$ cat config.mk
export PLATFORM = ihp-sg13g2
export DESIGN_NAME = bcd_range_counter
export DESIGN_NICKNAME = d
export VERILOG_FILES = /design/src/rtl/century_clock_pkg.sv /design/src/rtl/bcd_digit_step.sv /design/src/rtl/bcd_range_counter.sv
export SDC_FILE = /design/constraint.sdc
export NUM_CORES = 1
export LEC_CHECK = 0
export ABC_CLOCK_PERIOD_IN_PS = 3150
export BUFFER_PORTS_ARGS = -buffer_cell sg13g2_buf_2
export CAP_MARGIN = 20
export CORE_UTILIZATION = 63
export CTS_BUF_LIST = sg13g2_buf_4 sg13g2_buf_8
export DETAILED_ROUTE_END_ITERATION = 8
export PLACE_DENSITY = 0.89
export SETUP_SLACK_MARGIN = 0.4
export SYNTH_ARGS = -nofsm -noshare
export SYNTH_HDL_FRONTEND = slang
export SYNTH_SLANG_ARGS = --single-unit
$ cat constraint.sdc
create_clock -name clk -period 3.15 [get_ports clk]
set_input_delay 0.1575 -clock clk [delete_from_list [all_inputs] [get_ports clk]]
set_output_delay 0.1575 -clock clk [all_outputs]
set_load 0.005 [all_outputs]
$ cat src/rtl/century_clock_pkg.sv
// Shared types and helpers for the century clock BCD counter stages.
package century_clock_pkg;

  typedef logic [3:0] bcd_digit_t;

  localparam bcd_digit_t BCD_ZERO = 4'h0;
  localparam bcd_digit_t BCD_NINE = 4'h9;

  // Decimal to packed BCD, up to eight digits; higher digits are dropped.
  function automatic logic [31:0] to_bcd(input int unsigned val);
    logic [31:0] res;
    int unsigned rem;
    res = '0;
    rem = val;
    for (int i = 0; i < 8; i++) begin
      res[4*i +: 4] = 4'(rem % 10);
      rem = rem / 10;
    end
    return res;
  endfunction

endpackage

$ cat src/rtl/bcd_digit_step.sv
// Single BCD digit increment or decrement with ripple carry/borrow in and out.
module bcd_digit_step
  import century_clock_pkg::*;
(
  input  logic [3:0] digit,
  input  logic       dec,
  input  logic       cin,
  output logic [3:0] result,
  output logic       cout
);

  always_comb begin
    result = digit;
    cout   = 1'b0;
    if (cin) begin
      if (!dec) begin
        if (digit >= BCD_NINE) begin
          result = BCD_ZERO;
          cout   = 1'b1;
        end else begin
          result = digit + 4'd1;
        end
      end else begin
        if (digit == BCD_ZERO) begin
          result = BCD_NINE;
          cout   = 1'b1;
        end else begin
          result = digit - 4'd1;
        end
      end
    end
  end

endmodule

$ cat src/rtl/bcd_range_counter.sv
// Packed-BCD counter with programmable upper bound, parallel load and manual adjust.
// Optional out-of-range clamp on idle cycles: BCD_RANGE_COUNTER_CLAMP_EN.
module bcd_range_counter
  import century_clock_pkg::*;
#(
  parameter int unsigned DIGITS  = 2,
  parameter int unsigned MIN_VAL = 0
) (
  input  logic                  clk,
  input  logic                  rst_n,
  input  logic                  clr,
  input  logic                  load,
  input  logic [4*DIGITS-1:0]   load_val,
  input  logic                  tick,
  input  logic                  up,
  input  logic                  down,
  input  logic [4*DIGITS-1:0]   max_val,
  output logic [4*DIGITS-1:0]   count,
  output logic                  carry,
  output logic                  at_max,
  output logic                  load_err
);

  localparam int unsigned W = 4 * DIGITS;
  localparam logic [31:0]  MIN_FULL = to_bcd(MIN_VAL);
  localparam logic [W-1:0] MIN_BCD  = MIN_FULL[W-1:0];

  logic [DIGITS:0] inc_c;
  logic [DIGITS:0] dec_c;
  logic [W-1:0]    inc_val;
  logic [W-1:0]    dec_val;
  logic [W-1:0]    inc_next;
  logic [W-1:0]    dec_next;
  logic [W-1:0]    tick_next;
  logic [W-1:0]    manual_next;
  logic            load_ok;

  assign inc_c[0] = 1'b1;
  assign dec_c[0] = 1'b1;

  for (genvar i = 0; i < DIGITS; i++) begin : g_digit
    bcd_digit_step u_inc (
      .digit  (count[4*i +: 4]),
      .dec    (1'b0),
      .cin    (inc_c[i]),
      .result (inc_val[4*i +: 4]),
      .cout   (inc_c[i+1])
    );
    bcd_digit_step u_dec (
      .digit  (count[4*i +: 4]),
      .dec    (1'b1),
      .cin    (dec_c[i]),
      .result (dec_val[4*i +: 4]),
      .cout   (dec_c[i+1])
    );
  end

  // Full-scale overflow/underflow falls back into the legal range.
  assign inc_next = inc_c[DIGITS] ? MIN_BCD : inc_val;
  assign dec_next = dec_c[DIGITS] ? max_val : dec_val;

  assign at_max    = (count >= max_val);
  assign tick_next = at_max ? MIN_BCD : inc_next;

  always_comb begin
    load_ok = (load_val >= MIN_BCD) && (load_val <= max_val);
    for (int i = 0; i < DIGITS; i++) begin
      if (load_val[4*i +: 4] > BCD_NINE) load_ok = 1'b0;
    end
  end

  always_comb begin
    manual_next = count;
    if (up && !down) begin
      manual_next = tick_next;
    end else if (down && !up) begin
      if ((count == MIN_BCD) || (count > max_val)) manual_next = max_val;
      else                                          manual_next = dec_next;
    end
  end

  always_ff @(posedge clk or negedge rst_n) begin
    if (!rst_n) begin
      count    <= MIN_BCD;
      carry    <= 1'b0;
      load_err <= 1'b0;
    end else begin
      carry    <= 1'b0;
      load_err <= 1'b0;
      if (clr) begin
        count <= MIN_BCD;
      end else if (load) begin
        if (load_ok) count    <= load_val;
        else         load_err <= 1'b1;
      end else if (tick) begin
        count <= tick_next;
        carry <= at_max;
      end else begin
`ifdef BCD_RANGE_COUNTER_CLAMP_EN
        if (count > max_val) count <= max_val;
        else                 count <= manual_next;
`else
        count <= manual_next;
`endif
      end
    end
  end

endmodule

==> reports/metrics.yaml, run 1 <==
post_synth_design_cell_area_mm2: 0.00252
clk_path_buf_depth: 2
final_antenna_net_count: 0
switch_pwr_w: 0.000202
buffer_ports.inserted: 33
endpoint_kind: "register"
rsz0062_at_grt: "no"
total_of_hold_buffers_inserted_after_clock_tree_synthesis: 0
post_syn_nets: 238
min_delay_worst_endpoint: "carry"
hold_path_class: "in -> reg"
pin_count: 34
comb_power_share: 0.470
intPower_w: 0.000342
core_region_area_mm2: 0.00380
pins_over_their_fanout_limit: 0
total_iterations_of_the_first_detailed_routing_run: 4
route.detailed.drc: 0
fin_crit_sh: 0.509
power.share.sequential: 0.409
postCtsSetupBuffers: 0
tritoncts: "built"
hold_path_startpoint: "tick"
ys_seq_elements: 10
run_status: "complete, no violations"
cts.repair.resized: 0
fp.dieH_um: 98.2
cts.reportedPaths.clkPinSlew_ps: 40
most_heavily_used_metal_layer_in_global_routing: "Metal2"
r2r_cells: 8
dominantRegCellSynth: "sg13g2_dfrbpq_1"
clock_latency_ps: 170
worstHoldPathCells: 2
cell_pwr_density_mw_per_mm2: 195
synthesis.instances: 215
floorplan.die.width_um: 98.2
setup-violations-final: 0
rows: 16
final-max-slew-violation-count: 0
avgSynthCellArea_um2: 11.7
reg2reg_to: "count[0]"
initial_core_util: 0.662
taps: 0
max_capacitance_violation_count: 0
timing.clock.skew_ps: 3.70
most_instantiated_cells_after_synthesis: "26 x sg13g2_o21ai_1, 24 x sg13g2_nand2_1, 20 x sg13g2_inv_1"
detail_route.vias_per_cell: 6.75
finalWorstPathRequiredPeriod_ps: 1600
setup.worst_path.class: "reg -> reg"
post-dp-hpwl_um: 4930
globalRoutemetal3Util: 0.147
worst-slew-pin-transition_ps: 265
max_slew_margin: 0.894
layoutNonFillerInstCount: 252
netSwitchingFraction: 0.371
numPlacedInstances: 249
cts_max_level: 1
drive_gt1_frac: 0.187
netlist.area_leader.share: 0.195
clock_power_share: 0.121
synth_top_cell_by_area: "sg13g2_dfrbpq_1"
max_clock_freq_mhz: 623
globalplace.congestion: 0.533
global_route.usage.metal4: 0.00207
detail_route.wl_per_cell_um: 24.0
cp.arrival_ps: 1640
synth-warning-count: 1
total_leakage_power_nw: 75.1
number_of_global_route_vias_before_repair: 1575
timing_hold_violations_final: 0
clock-sinks: 10
cts_root_buffer: "sg13g2_buf_4"
worst_ir_drop_vdd_v: 0.00136
grt_util_all_layers: 0.0900
critical_path.reg2reg.startpoint: "count[7]"
regToRegSetupSlack_ps: 1550
maximum_number_of_pins_on_one_net_before_global_route_repair: 9
synth.area.top_cells: "sg13g2_dfrbpq_1 19%, sg13g2_o21ai_1 9.4%, sg13g2_nand2_1 6.9%, sg13g2_a221oi_1 5.2%, sg13g2_nor2_1 4.9%"
wl_um: 6040
ys_seq_area_frac: 0.195
grt.overflow.total: 0
layout.cell_area.non_filler_mm2: 0.00279
detailed_place.area_mm2: 0.00274
synth_cell_type_count: 35
post_synthesis_to_final_layout_area_growth_pct: 10.7
grt_first_pass_wirelength_um: 9620
cp_data_required_time_ps: 3190
total_negative_slack_for_setup_checks_ps: 0
dr_total_vias: 1702
worstPathMaxFanout: 8
number_of_antenna_violations_at_the_first_check_in_global_routing: 0
insertedDiodeCount: 0
grt.metal2_usage: 0.220
design.die.area_mm2: 0.00964
cts_buffers: 3
timing.critical_path.from_type: "register"
post-synth-top-count-cell: "sg13g2_o21ai_1"
first_iter_violations: 213
num-nets-final: 277
## cell type report
class / count / area (µm²)
multi-input combinational: 179 / 1790
fill: 204 / 1020
sequential: 10 / 490
timing repair buffer: 40 / 350
inverter: 20 / 109
clock buffer: 3 / 43.5
## power groups by stage
| stage | Combinational [W] | Sequential, W | Clock [W] |
|---|---|---|---|
| 2_1_floorplan | 0.000193 | 0.000218 | 0 |
| 3_3_place_gp | 0.000246 | 0.000224 | 0 |
| 3_5_place_dp | 0.000249 | 0.000224 | 0 |
| 4_1_cts | 0.000251 | 0.000222 | 0.0000662 |
| 5_1_grt | 0.000280 | 0.000225 | 0.0000720 |
| 6_report | 0.000256 | 0.000223 | 0.0000657 |
## cells in the final DEF, fill, tap and decap left out, drive strengths merged
master	synthesis	layout
buf	6	43
o21ai	26	26
nand2	24	24
inv	20	20
nor2	18	18
a21oi	17	17
nand2b	12	12
dfrbpq	10	10
a221oi	9	9
nand3	9	9
nor3	9	9
a21o	8	8
and2	8	8
nor2b	7	7
nor4	7	7
xor2	4	4
or3	4	4
xnor2	3	3
a22oi	3	3
nand4	3	3
nand3b	2	2
and3	2	2
or2	2	2
and4	1	1
mux2	1	1
## state kept, by name, indices dropped and copies added, names as in the netlist
signal    cells
count         8
carry         1
load_err      1
## how the worst max path moves through the flow
| stage | startpoint | to | depth (start not counted) |
|---|---|---|---|
| 5_1_grt | count[7] | count[7] | 8 |
| 2_1_floorplan | count[2] | count[5] | 8 |
| 4_1_cts | count[7] | count[0] | 8 |
| 6_report | count[7] | count[0] | 8 |
| 3_5_place_dp | load | count[2] | 8 |
| 3_3_place_gp | load | count[2] | 8 |
## critical path, cell delays in order (launching register included)
cell and delay, ps:
sg13g2_dfrbpq_1 230, sg13g2_buf_1 170, sg13g2_inv_1 100, sg13g2_a221oi_1 130, sg13g2_a21oi_2 170, sg13g2_nand3_1 270
sg13g2_or3_1 200, sg13g2_and4_1 90, sg13g2_o21ai_1 90
## kinds of logic after synthesis
group | after synthesis | share of synthesized area
DFF | 10 | 0.195
muxes | 1 | 0.00721
buffers and inverters | 26 | 0.0923
xor gates and xnor gates | 7 | 0.0404
AOI/OAI and AO/OA | 63 | 0.269
and+or+nand+nor | 108 | 0.397
## per-layer routing
| metal | part of all wire | vias up | routed length [µm] |
|---|---|---|---|
| Metal4 | 0.073 | 4 | 443 |
| Metal5 | 0.0045 | - | 27 |
| Metal3 | 0.49 | 98 | 2950 |
| Metal2 | 0.43 | 760 | 2620 |
| Metal1 | - | 840 | - |
## per-stage QoR
| stage | hold WS, ps | total power (W) | utilization | worst slack [ps] |
|---|---|---|---|---|
| after floorplan | 248 | 0.000411 | - | 1830 |
| after global placement | 334 | 0.000470 | 0.721 | 1590 |
| after detailed placement | 333 | 0.000474 | 0.721 | 1620 |
| after CTS | 151 | 0.000539 | 0.733 | 1600 |
| after global routing | 149 | 0.000578 | 0.733 | 1430 |
| final | 153 | 0.000544 | 0.733 | 1550 |
No activity file was read; power rests on OpenSTA's default activity.
==> run 2, diff against run 1 <==
--- a/config.mk
+++ b/config.mk
@@ -5,13 +5,14 @@
 export SDC_FILE = /design/constraint.sdc
 export NUM_CORES = 1
 export LEC_CHECK = 0
-export ABC_CLOCK_PERIOD_IN_PS = 3150
+export ABC_AREA = 1
+export ABC_CLOCK_PERIOD_IN_PS = 1400
 export BUFFER_PORTS_ARGS = -buffer_cell sg13g2_buf_2
 export CAP_MARGIN = 20
-export CORE_UTILIZATION = 63
+export CORE_UTILIZATION = 52
 export CTS_BUF_LIST = sg13g2_buf_4 sg13g2_buf_8
 export DETAILED_ROUTE_END_ITERATION = 8
-export PLACE_DENSITY = 0.89
+export PLACE_DENSITY = 0.8
 export SETUP_SLACK_MARGIN = 0.4
 export SYNTH_ARGS = -nofsm -noshare
 export SYNTH_HDL_FRONTEND = slang
==> constraint.sdc (replaced) <==
create_clock -name clk -period 1.4 [get_ports clk]
set_input_delay 0.07 -clock clk [delete_from_list [all_inputs] [get_ports clk]]
set_output_delay 0.07 -clock clk [all_outputs]
set_load 0.005 [all_outputs]
==> run 2 against run 1 <==
  * Sequential power is 120% higher
  * Clock skew is 2.1 ps lower
  * Synthesized cell count is 5.1% higher
  * Critical path depth is 7 higher
  * Final cell count is 15% higher
  * Setup slack worse by 1500 ps
  * Area after synthesis is 8.7% lower
  * Register-to-register slack worse by 1500 ps
  * Via count is 8.5% lower
  * Power is 130% higher
  * Clock power is 110% higher
  * Largest power group unchanged
  * Highest routed layer is now Metal4
==> reports/metrics.yaml, run 2 <==
run_status: "complete, no violations"
cts.reportedPaths.clkPinSlew_ps: 40  # about the same
postLayoutCoreUtil: 0.685  # -0.0476
layout_common_cells: "46 x sg13g2_nand2_1, 37 x sg13g2_buf_2, 34 x sg13g2_nor2_1"
number_of_antenna_violations_at_the_first_check_in_global_routing: 0  # unchanged
synth.area.top_cells: "sg13g2_dfrbpq_1 21%, sg13g2_nand2_1 15%, sg13g2_nor2_1 11%, sg13g2_inv_1 6.6%, sg13g2_a21oi_1 6.3%"
wl_um: 5480  # -9.4%
netSwitchingFraction: 0.362  # -0.00860
number_of_flip_flops_under_the_largest_register_name: 8  # unchanged
clock_latency_ps: 160  # about the same
synthesis.instances: 226  # +5.1%
timing.final.ws_setup_ps: 55.0  # -1490 ps
switch_pwr_w: 0.000453  # +120%
hold_path_startpoint: "tick"
floorplan.die.width_um: 101  # +3.4%
dominantRegCellSynth: "sg13g2_dfrbpq_1"
detail_route.wl_per_cell_um: 18.9  # -21%
dr_total_vias: 1558  # -8.5%
endpoint_kind: "register"
cp_data_required_time_ps: 1450  # -1740 ps
number_of_global_route_vias_before_repair: 1574  # -0.063%
final-max-slew-violation-count: 0  # unchanged
layout.cells.most_common: "sg13g2_nand2_1"
fin_crit_sh: 0.961  # +0.452
pin_count: 34  # unchanged
num-nets-final: 314  # +13%
cts_max_level: 1  # unchanged
first_iter_violations: 101  # -53%
detail_route.vias_per_cell: 5.39  # -20%
drive_gt1_frac: 0.315  # +0.128
rows: 17  # +1
timing_hold_violations_final: 0  # unchanged
cp.arrival_ps: 1390  # -250 ps
most_instantiated_cells_after_synthesis: "49 x sg13g2_nand2_1, 35 x sg13g2_nor2_1, 28 x sg13g2_inv_1"
clock-sinks: 10  # unchanged
post-dp-hpwl_um: 4550  # -7.8%
grt_first_pass_wirelength_um: 9170  # -4.7%
route.detailed.drc: 0  # unchanged
design.die.area_mm2: 0.0103  # +6.8%
finalWorstPathRequiredPeriod_ps: 1350  # -259 ps
setup-violations-final: 0  # unchanged
ys_seq_elements: 10  # unchanged
wl_metal3_um: 2670  # -9.4%
synth_cell_type_count: 23  # -34%
buffer_ports.inserted: 33  # unchanged
synth_top_cell_by_area: "sg13g2_dfrbpq_1"
clk_path_buf_depth: 2  # unchanged
worst_ir_drop_vdd_v: 0.00333  # +140%
pins_over_their_fanout_limit: 0  # unchanged
cts_buffers: 3  # unchanged
startpoint: "count[7]"
cts_root_buffer: "sg13g2_buf_4"
max_capacitance_violation_count: 0  # unchanged
rsz0062_at_grt: "yes"
final_antenna_net_count: 0  # unchanged
timing.hold.ws_ps: 75.2  # -77.5 ps
total_leakage_power_nw: 93.7  # +25%
drt-metal2-wl_um: 2610  # -0.34%
synth-warning-count: 1  # unchanged
timing.clock.skew_ps: 1.62  # -2.08 ps
comb_power_share: 0.497  # +0.027
grt_util_all_layers: 0.0760  # -0.0139
max_flop_register: "count"
power.share.sequential: 0.395  # -0.014
timing.critical_path.from_type: "register"
critical_path.reg2reg.startpoint: "count[7]"
max_slew_margin: 0.923  # +0.0289
setup.worst_path.class: "reg -> reg"
cell_pwr_density_mw_per_mm2: 433  # +120%
place_worst_setup_slack_ps: 37.4  # -1590 ps
insertedDiodeCount: 0  # unchanged
intPower_w: 0.000799  # +130%
hold_path_class: "in -> reg"
post_synthesis_to_final_layout_area_growth_pct: 26.0
avgSynthCellArea_um2: 10.2  # -13%
max_clock_freq_mhz: 743  # +19%
globalplace.congestion: 0.537  # +0.84%
netlist.area_leader.share: 0.213  # +0.0185
clock_power_share: 0.107  # -0.014
post-synth-top-count-cell: "sg13g2_nand2_1"
core_region_area_mm2: 0.00423  # +11%
tritoncts: "built"
total_iterations_of_the_first_detailed_routing_run: 4  # unchanged
worst-slew-pin-transition_ps: 193  # -72.5 ps
taps: 0  # unchanged
layout_top_registers: "count: 8 flops, carry: 1 flops, load_err: 1 flops"
ys_seq_area_frac: 0.213  # +0.0185
grt.overflow.total: 0  # unchanged
fp.dieH_um: 101  # +3.4%
initial_core_util: 0.544  # -0.118
post_synth_design_cell_area_mm2: 0.00230  # -8.7%
maximum_number_of_pins_on_one_net_before_global_route_repair: 9  # unchanged
post_syn_nets: 249  # +4.6%
routed_wire_length_on_metal4_um: 189  # -57%
worstPathMaxFanout: 3  # -5
-- run 2: power by group through the flow --
stage / registers, W / clock network, W / logic [W]
after floorplan: 0.000503 / 0 / 0.000358
final: 0.000495 / 0.000135 / 0.000623
after global routing: 0.000500 / 0.000149 / 0.000695
after CTS: 0.000494 / 0.000136 / 0.000592
after global placement: 0.000508 / 0 / 0.000532
after detailed placement: 0.000509 / 0 / 0.000536
-- run 2: metal layers --
layer,global-route usage,part of all wire,up-vias
Metal1,-,-,845
Metal2,0.180,0.48,670
Metal3,0.130,0.49,43
Metal5,0,0,-
Metal4,0,0.035,0
-- run 2: logic make-up (layout without fill, tap and decap cells) --
logic type / Yosys count / in the layout / share of synthesized area
buffers and inverters: 40 / 103 / 0.107
and+or+nand+nor: 132 / 132 / 0.480
DFF: 10 / 10 / 0.213
xor gates and xnor gates: 6 / 6 / 0.0379
AOI/OAI and AO/OA: 38 / 38 / 0.162
-- run 2: worst paths after layout --
kind	depth (start not counted)	endpoint	slack (ps)
setup / recovery	15	count[4]	50
hold / removal	2	carry	80
setup reg to reg	15	count[4]	50
hold reg to reg	2	count[0]	350
max in group asynchronous	2	count[7]	1050
min in group asynchronous	1	count[2]	100
-- run 2: worst max-delay path, cell delays in order, from the launching register on --
cell and delay (ps):
sg13g2_dfrbpq_2 220, sg13g2_inv_4 30, sg13g2_nand2_2 30, sg13g2_nand2_2 50, sg13g2_nor2_2 60, sg13g2_nand2_2 50, sg13g2_nor2b_2 80, sg13g2_nand3_1 120
sg13g2_buf_1 100, sg13g2_buf_1 70, sg13g2_a22oi_1 140, sg13g2_nand2_1 80, sg13g2_nand3_1 50, sg13g2_nand2_1 50, sg13g2_nand2_1 40, sg13g2_a21oi_1 50
-- run 2: layout make-up --
| cell class | count | area (µm²) |
|---|---|---|
| Timing Repair Buffer | 60 | 519 |
| Inverter | 40 | 247 |
| Clock buffer | 3 | 43.5 |
| Fill cell | 255 | 1330 |
| Multi-Input combinational cell | 176 | 1580 |
| Sequential cell | 10 | 504 |
-- run 2: through the flow --
stage                     total power [W]  cell area, µm²  cells  setup TNS [ps]
after CTS                         0.00122            2850    286               0
after global routing              0.00134            2900    289            -407
after detailed placement          0.00104            2690    270               0
after global placement            0.00104            2690    270               0
after floorplan                  0.000860            2310    226               0
final                             0.00125            2900    289               0
-- run 2: timing repair --
item                                    4_1_cts  5_1_grt
hold buffers                                  0        0
setup buffers                                13        3
endpoints found under the setup margin       10       10
pin swaps                                    11        8
resized for setup                             5        3
==> run 3, diff against run 2 <==
--- a/config.mk
+++ b/config.mk
@@ -12,6 +12,7 @@
 export CORE_UTILIZATION = 52
 export CTS_BUF_LIST = sg13g2_buf_4 sg13g2_buf_8
 export DETAILED_ROUTE_END_ITERATION = 8
+export MAX_ROUTING_LAYER = Metal4
 export PLACE_DENSITY = 0.8
 export SETUP_SLACK_MARGIN = 0.4
 export SYNTH_ARGS = -nofsm -noshare
==> run 3 against run 2 <==
  * Worst hold slack gained 2.1 ps
  * Via count grew 0.32%
  * Setup slack gained 2.3 ps
  * Critical path type unchanged
  * Critical endpoint unchanged
  * Largest cell class unchanged
  * Largest power group unchanged
==> reports/metrics.yaml, run 3 (synthesis results as in run 2) <==
worst-slew-pin-transition_ps: 191  # -2.02 ps
comb_power_share: 0.497  # about the same
fin_crit_sh: 0.959  # -0.00161
numPlacedInstances: 270  # unchanged
layout_common_cells: "46 x sg13g2_nand2_1, 37 x sg13g2_buf_2, 34 x sg13g2_nor2_1"
number_of_flip_flops_under_the_largest_register_name: 8  # unchanged
place_worst_setup_slack_ps: 37.4  # unchanged
total_leakage_power_nw: 93.7  # unchanged
max_clock_freq_mhz: 745  # +0.17%
total_negative_slack_for_setup_checks_ps: 0  # unchanged
grt_first_pass_wirelength_um: 9240  # +0.79%
grt.overflow.total: 0  # unchanged
cts.reportedPaths.clkPinSlew_ps: 40  # about the same
fp.dieH_um: 101  # unchanged
grt_util_all_layers: 0.107  # +0.0308
fillCellCount: 255  # unchanged
number_of_global_route_vias_before_repair: 1577  # +0.19%
max_slew_margin: 0.924  # about the same
initial_core_util: 0.544  # unchanged
globalplace.congestion: 0.669  # +24%
clock_power_share: 0.107  # about the same
cts_root_buffer: "sg13g2_buf_4"
cp_data_required_time_ps: 1450  # about the same
switch_pwr_w: 0.000451  # -0.47%
wl_metal3_um: 2690  # +0.41%
clock_latency_ps: 160  # about the same
layoutNonFillerInstCount: 289  # unchanged
cp.arrival_ps: 1390  # about the same
timing_hold_violations_final: 0  # unchanged
timing.final.ws_setup_ps: 57.2  # +2.25 ps
timing.critical_path.from_type: "register"
maximum_number_of_pins_on_one_net_before_global_route_repair: 9  # unchanged
routed_wire_length_on_metal4_um: 232  # +23%
setup-violations-final: 0  # unchanged
taps: 0  # unchanged
route.detailed.drc: 0  # unchanged
worst_ir_drop_vdd_v: 0.00334  # +0.36%
power.share.sequential: 0.396  # about the same
pin_count: 34  # unchanged
number_of_antenna_violations_at_the_first_check_in_global_routing: 0  # unchanged
timing.clock.skew_ps: 0.934  # -0.685 ps
design.die.area_mm2: 0.0103  # unchanged
final-max-slew-violation-count: 0  # unchanged
layout_top_registers: "count: 8 flops, carry: 1 flops, load_err: 1 flops"
layout.cells.most_common: "sg13g2_nand2_1"
finalWorstPathRequiredPeriod_ps: 1340  # -2.25 ps
dr_total_vias: 1563  # +0.32%
rows: 17  # unchanged
floorplan.die.width_um: 101  # unchanged
clk_path_buf_depth: 2  # unchanged
netSwitchingFraction: 0.361  # -0.00109
drt-metal2-wl_um: 2580  # -1.2%
wl_um: 5500  # +0.42%
top_layer_in_use: "Metal4"
total_iterations_of_the_first_detailed_routing_run: 4  # unchanged
postLayoutCoreUtil: 0.685  # unchanged
rsz0062_at_grt: "yes"
post-layout-total-power_w: 0.00125  # -0.17%
post_synthesis_to_final_layout_area_growth_pct: 26.0  # unchanged
core_region_area_mm2: 0.00423  # unchanged
tritoncts: "built"
buffer_ports.inserted: 33  # unchanged
num-nets-final: 314  # unchanged
drive_gt1_frac: 0.315  # unchanged
max_flop_register: "count"
pins_over_their_fanout_limit: 0  # unchanged
worstPathMaxFanout: 3  # unchanged
final_antenna_net_count: 0  # unchanged
post-dp-hpwl_um: 4550  # unchanged
run_status: "complete, no violations"
first_iter_violations: 96  # -5.0%
total_of_hold_buffers_inserted_after_clock_tree_synthesis: 0  # unchanged
detail_route.wl_per_cell_um: 19.0  # +0.42%
cell_pwr_density_mw_per_mm2: 432  # -0.17%
endpoint_kind: "register"
setup.worst_path.class: "reg -> reg"
hold_path_class: "in -> reg"
detail_route.vias_per_cell: 5.41  # +0.32%
max_capacitance_violation_count: 0  # unchanged
insertedDiodeCount: 0  # unchanged
intPower_w: 0.000799  # about the same
cts_buffers: 3  # unchanged
cts_max_level: 1  # unchanged
clock-sinks: 10  # unchanged
run 3: final cells by class:
type / instances / area, µm² / share of cell area
clock buffer: 3 / 43.5 / 0.0150
inverter: 40 / 247 / 0.0852
multi-input combinational: 176 / 1580 / 0.546
sequential: 10 / 504 / 0.174
timing repair buffer: 60 / 519 / 0.179
run 3: final timing paths:
| check | from | endpoint | slack (ps) | cells past startpoint |
|---|---|---|---|---|
| min reg2reg | count[0] | count[0] | 350 | 2 |
| max in group asynchronous | rst_n | count[7] | 1050 | 2 |
| min | tick | carry | 80 | 2 |
| max reg2reg | count[7] | count[4] | 60 | 15 |
| max | count[7] | count[4] | 60 | 15 |
| min in group asynchronous | rst_n | count[2] | 100 | 1 |
run 3: power groups by stage:
stage | clock [W] | sequential [W] | combinational (W)
floorplan | 0 | 0.000503 | 0.000358
global placement | 0 | 0.000508 | 0.000532
detailed placement | 0 | 0.000509 | 0.000536
CTS | 0.000136 | 0.000494 | 0.000592
global route | 0.000149 | 0.000500 | 0.000695
finish | 0.000134 | 0.000495 | 0.000622
run 3: metal layers:
| layer | track usage | vias up |
|---|---|---|
| Metal1 | - | 847 |
| Metal2 | 0.184 | 673 |
| Metal3 | 0.129 | 43 |
| Metal4 | 0 | 0 |
| Metal5 | - | - |
run 3: timing repair:
action | CTS | global route
pin swaps | 11 | 8
setup buffers | 13 | 3
resized for setup | 5 | 3
endpoints found under the setup margin | 10 | 10
gates cloned | 0 | 0
run 3: worst max-delay path: stages (launching register included):
cell and delay [ps]:
sg13g2_dfrbpq_2 220, sg13g2_inv_4 30, sg13g2_nand2_2 30, sg13g2_nand2_2 50, sg13g2_nor2_2 60, sg13g2_nand2_2 50
sg13g2_nor2b_2 80, sg13g2_nand3_1 120, sg13g2_buf_1 100, sg13g2_buf_1 70, sg13g2_a22oi_1 140, sg13g2_nand2_1 80
sg13g2_nand3_1 50, sg13g2_nand2_1 50, sg13g2_nand2_1 40, sg13g2_a21oi_1 50
run 3: stage by stage:
stage / hold WS (ps) / instance area (µm²)
finish: 77.3 / 2900
global route: 71.9 / 2900
CTS: 74.8 / 2850
detailed placement: 249 / 2690
global placement: 249 / 2690
floorplan: 166 / 2310
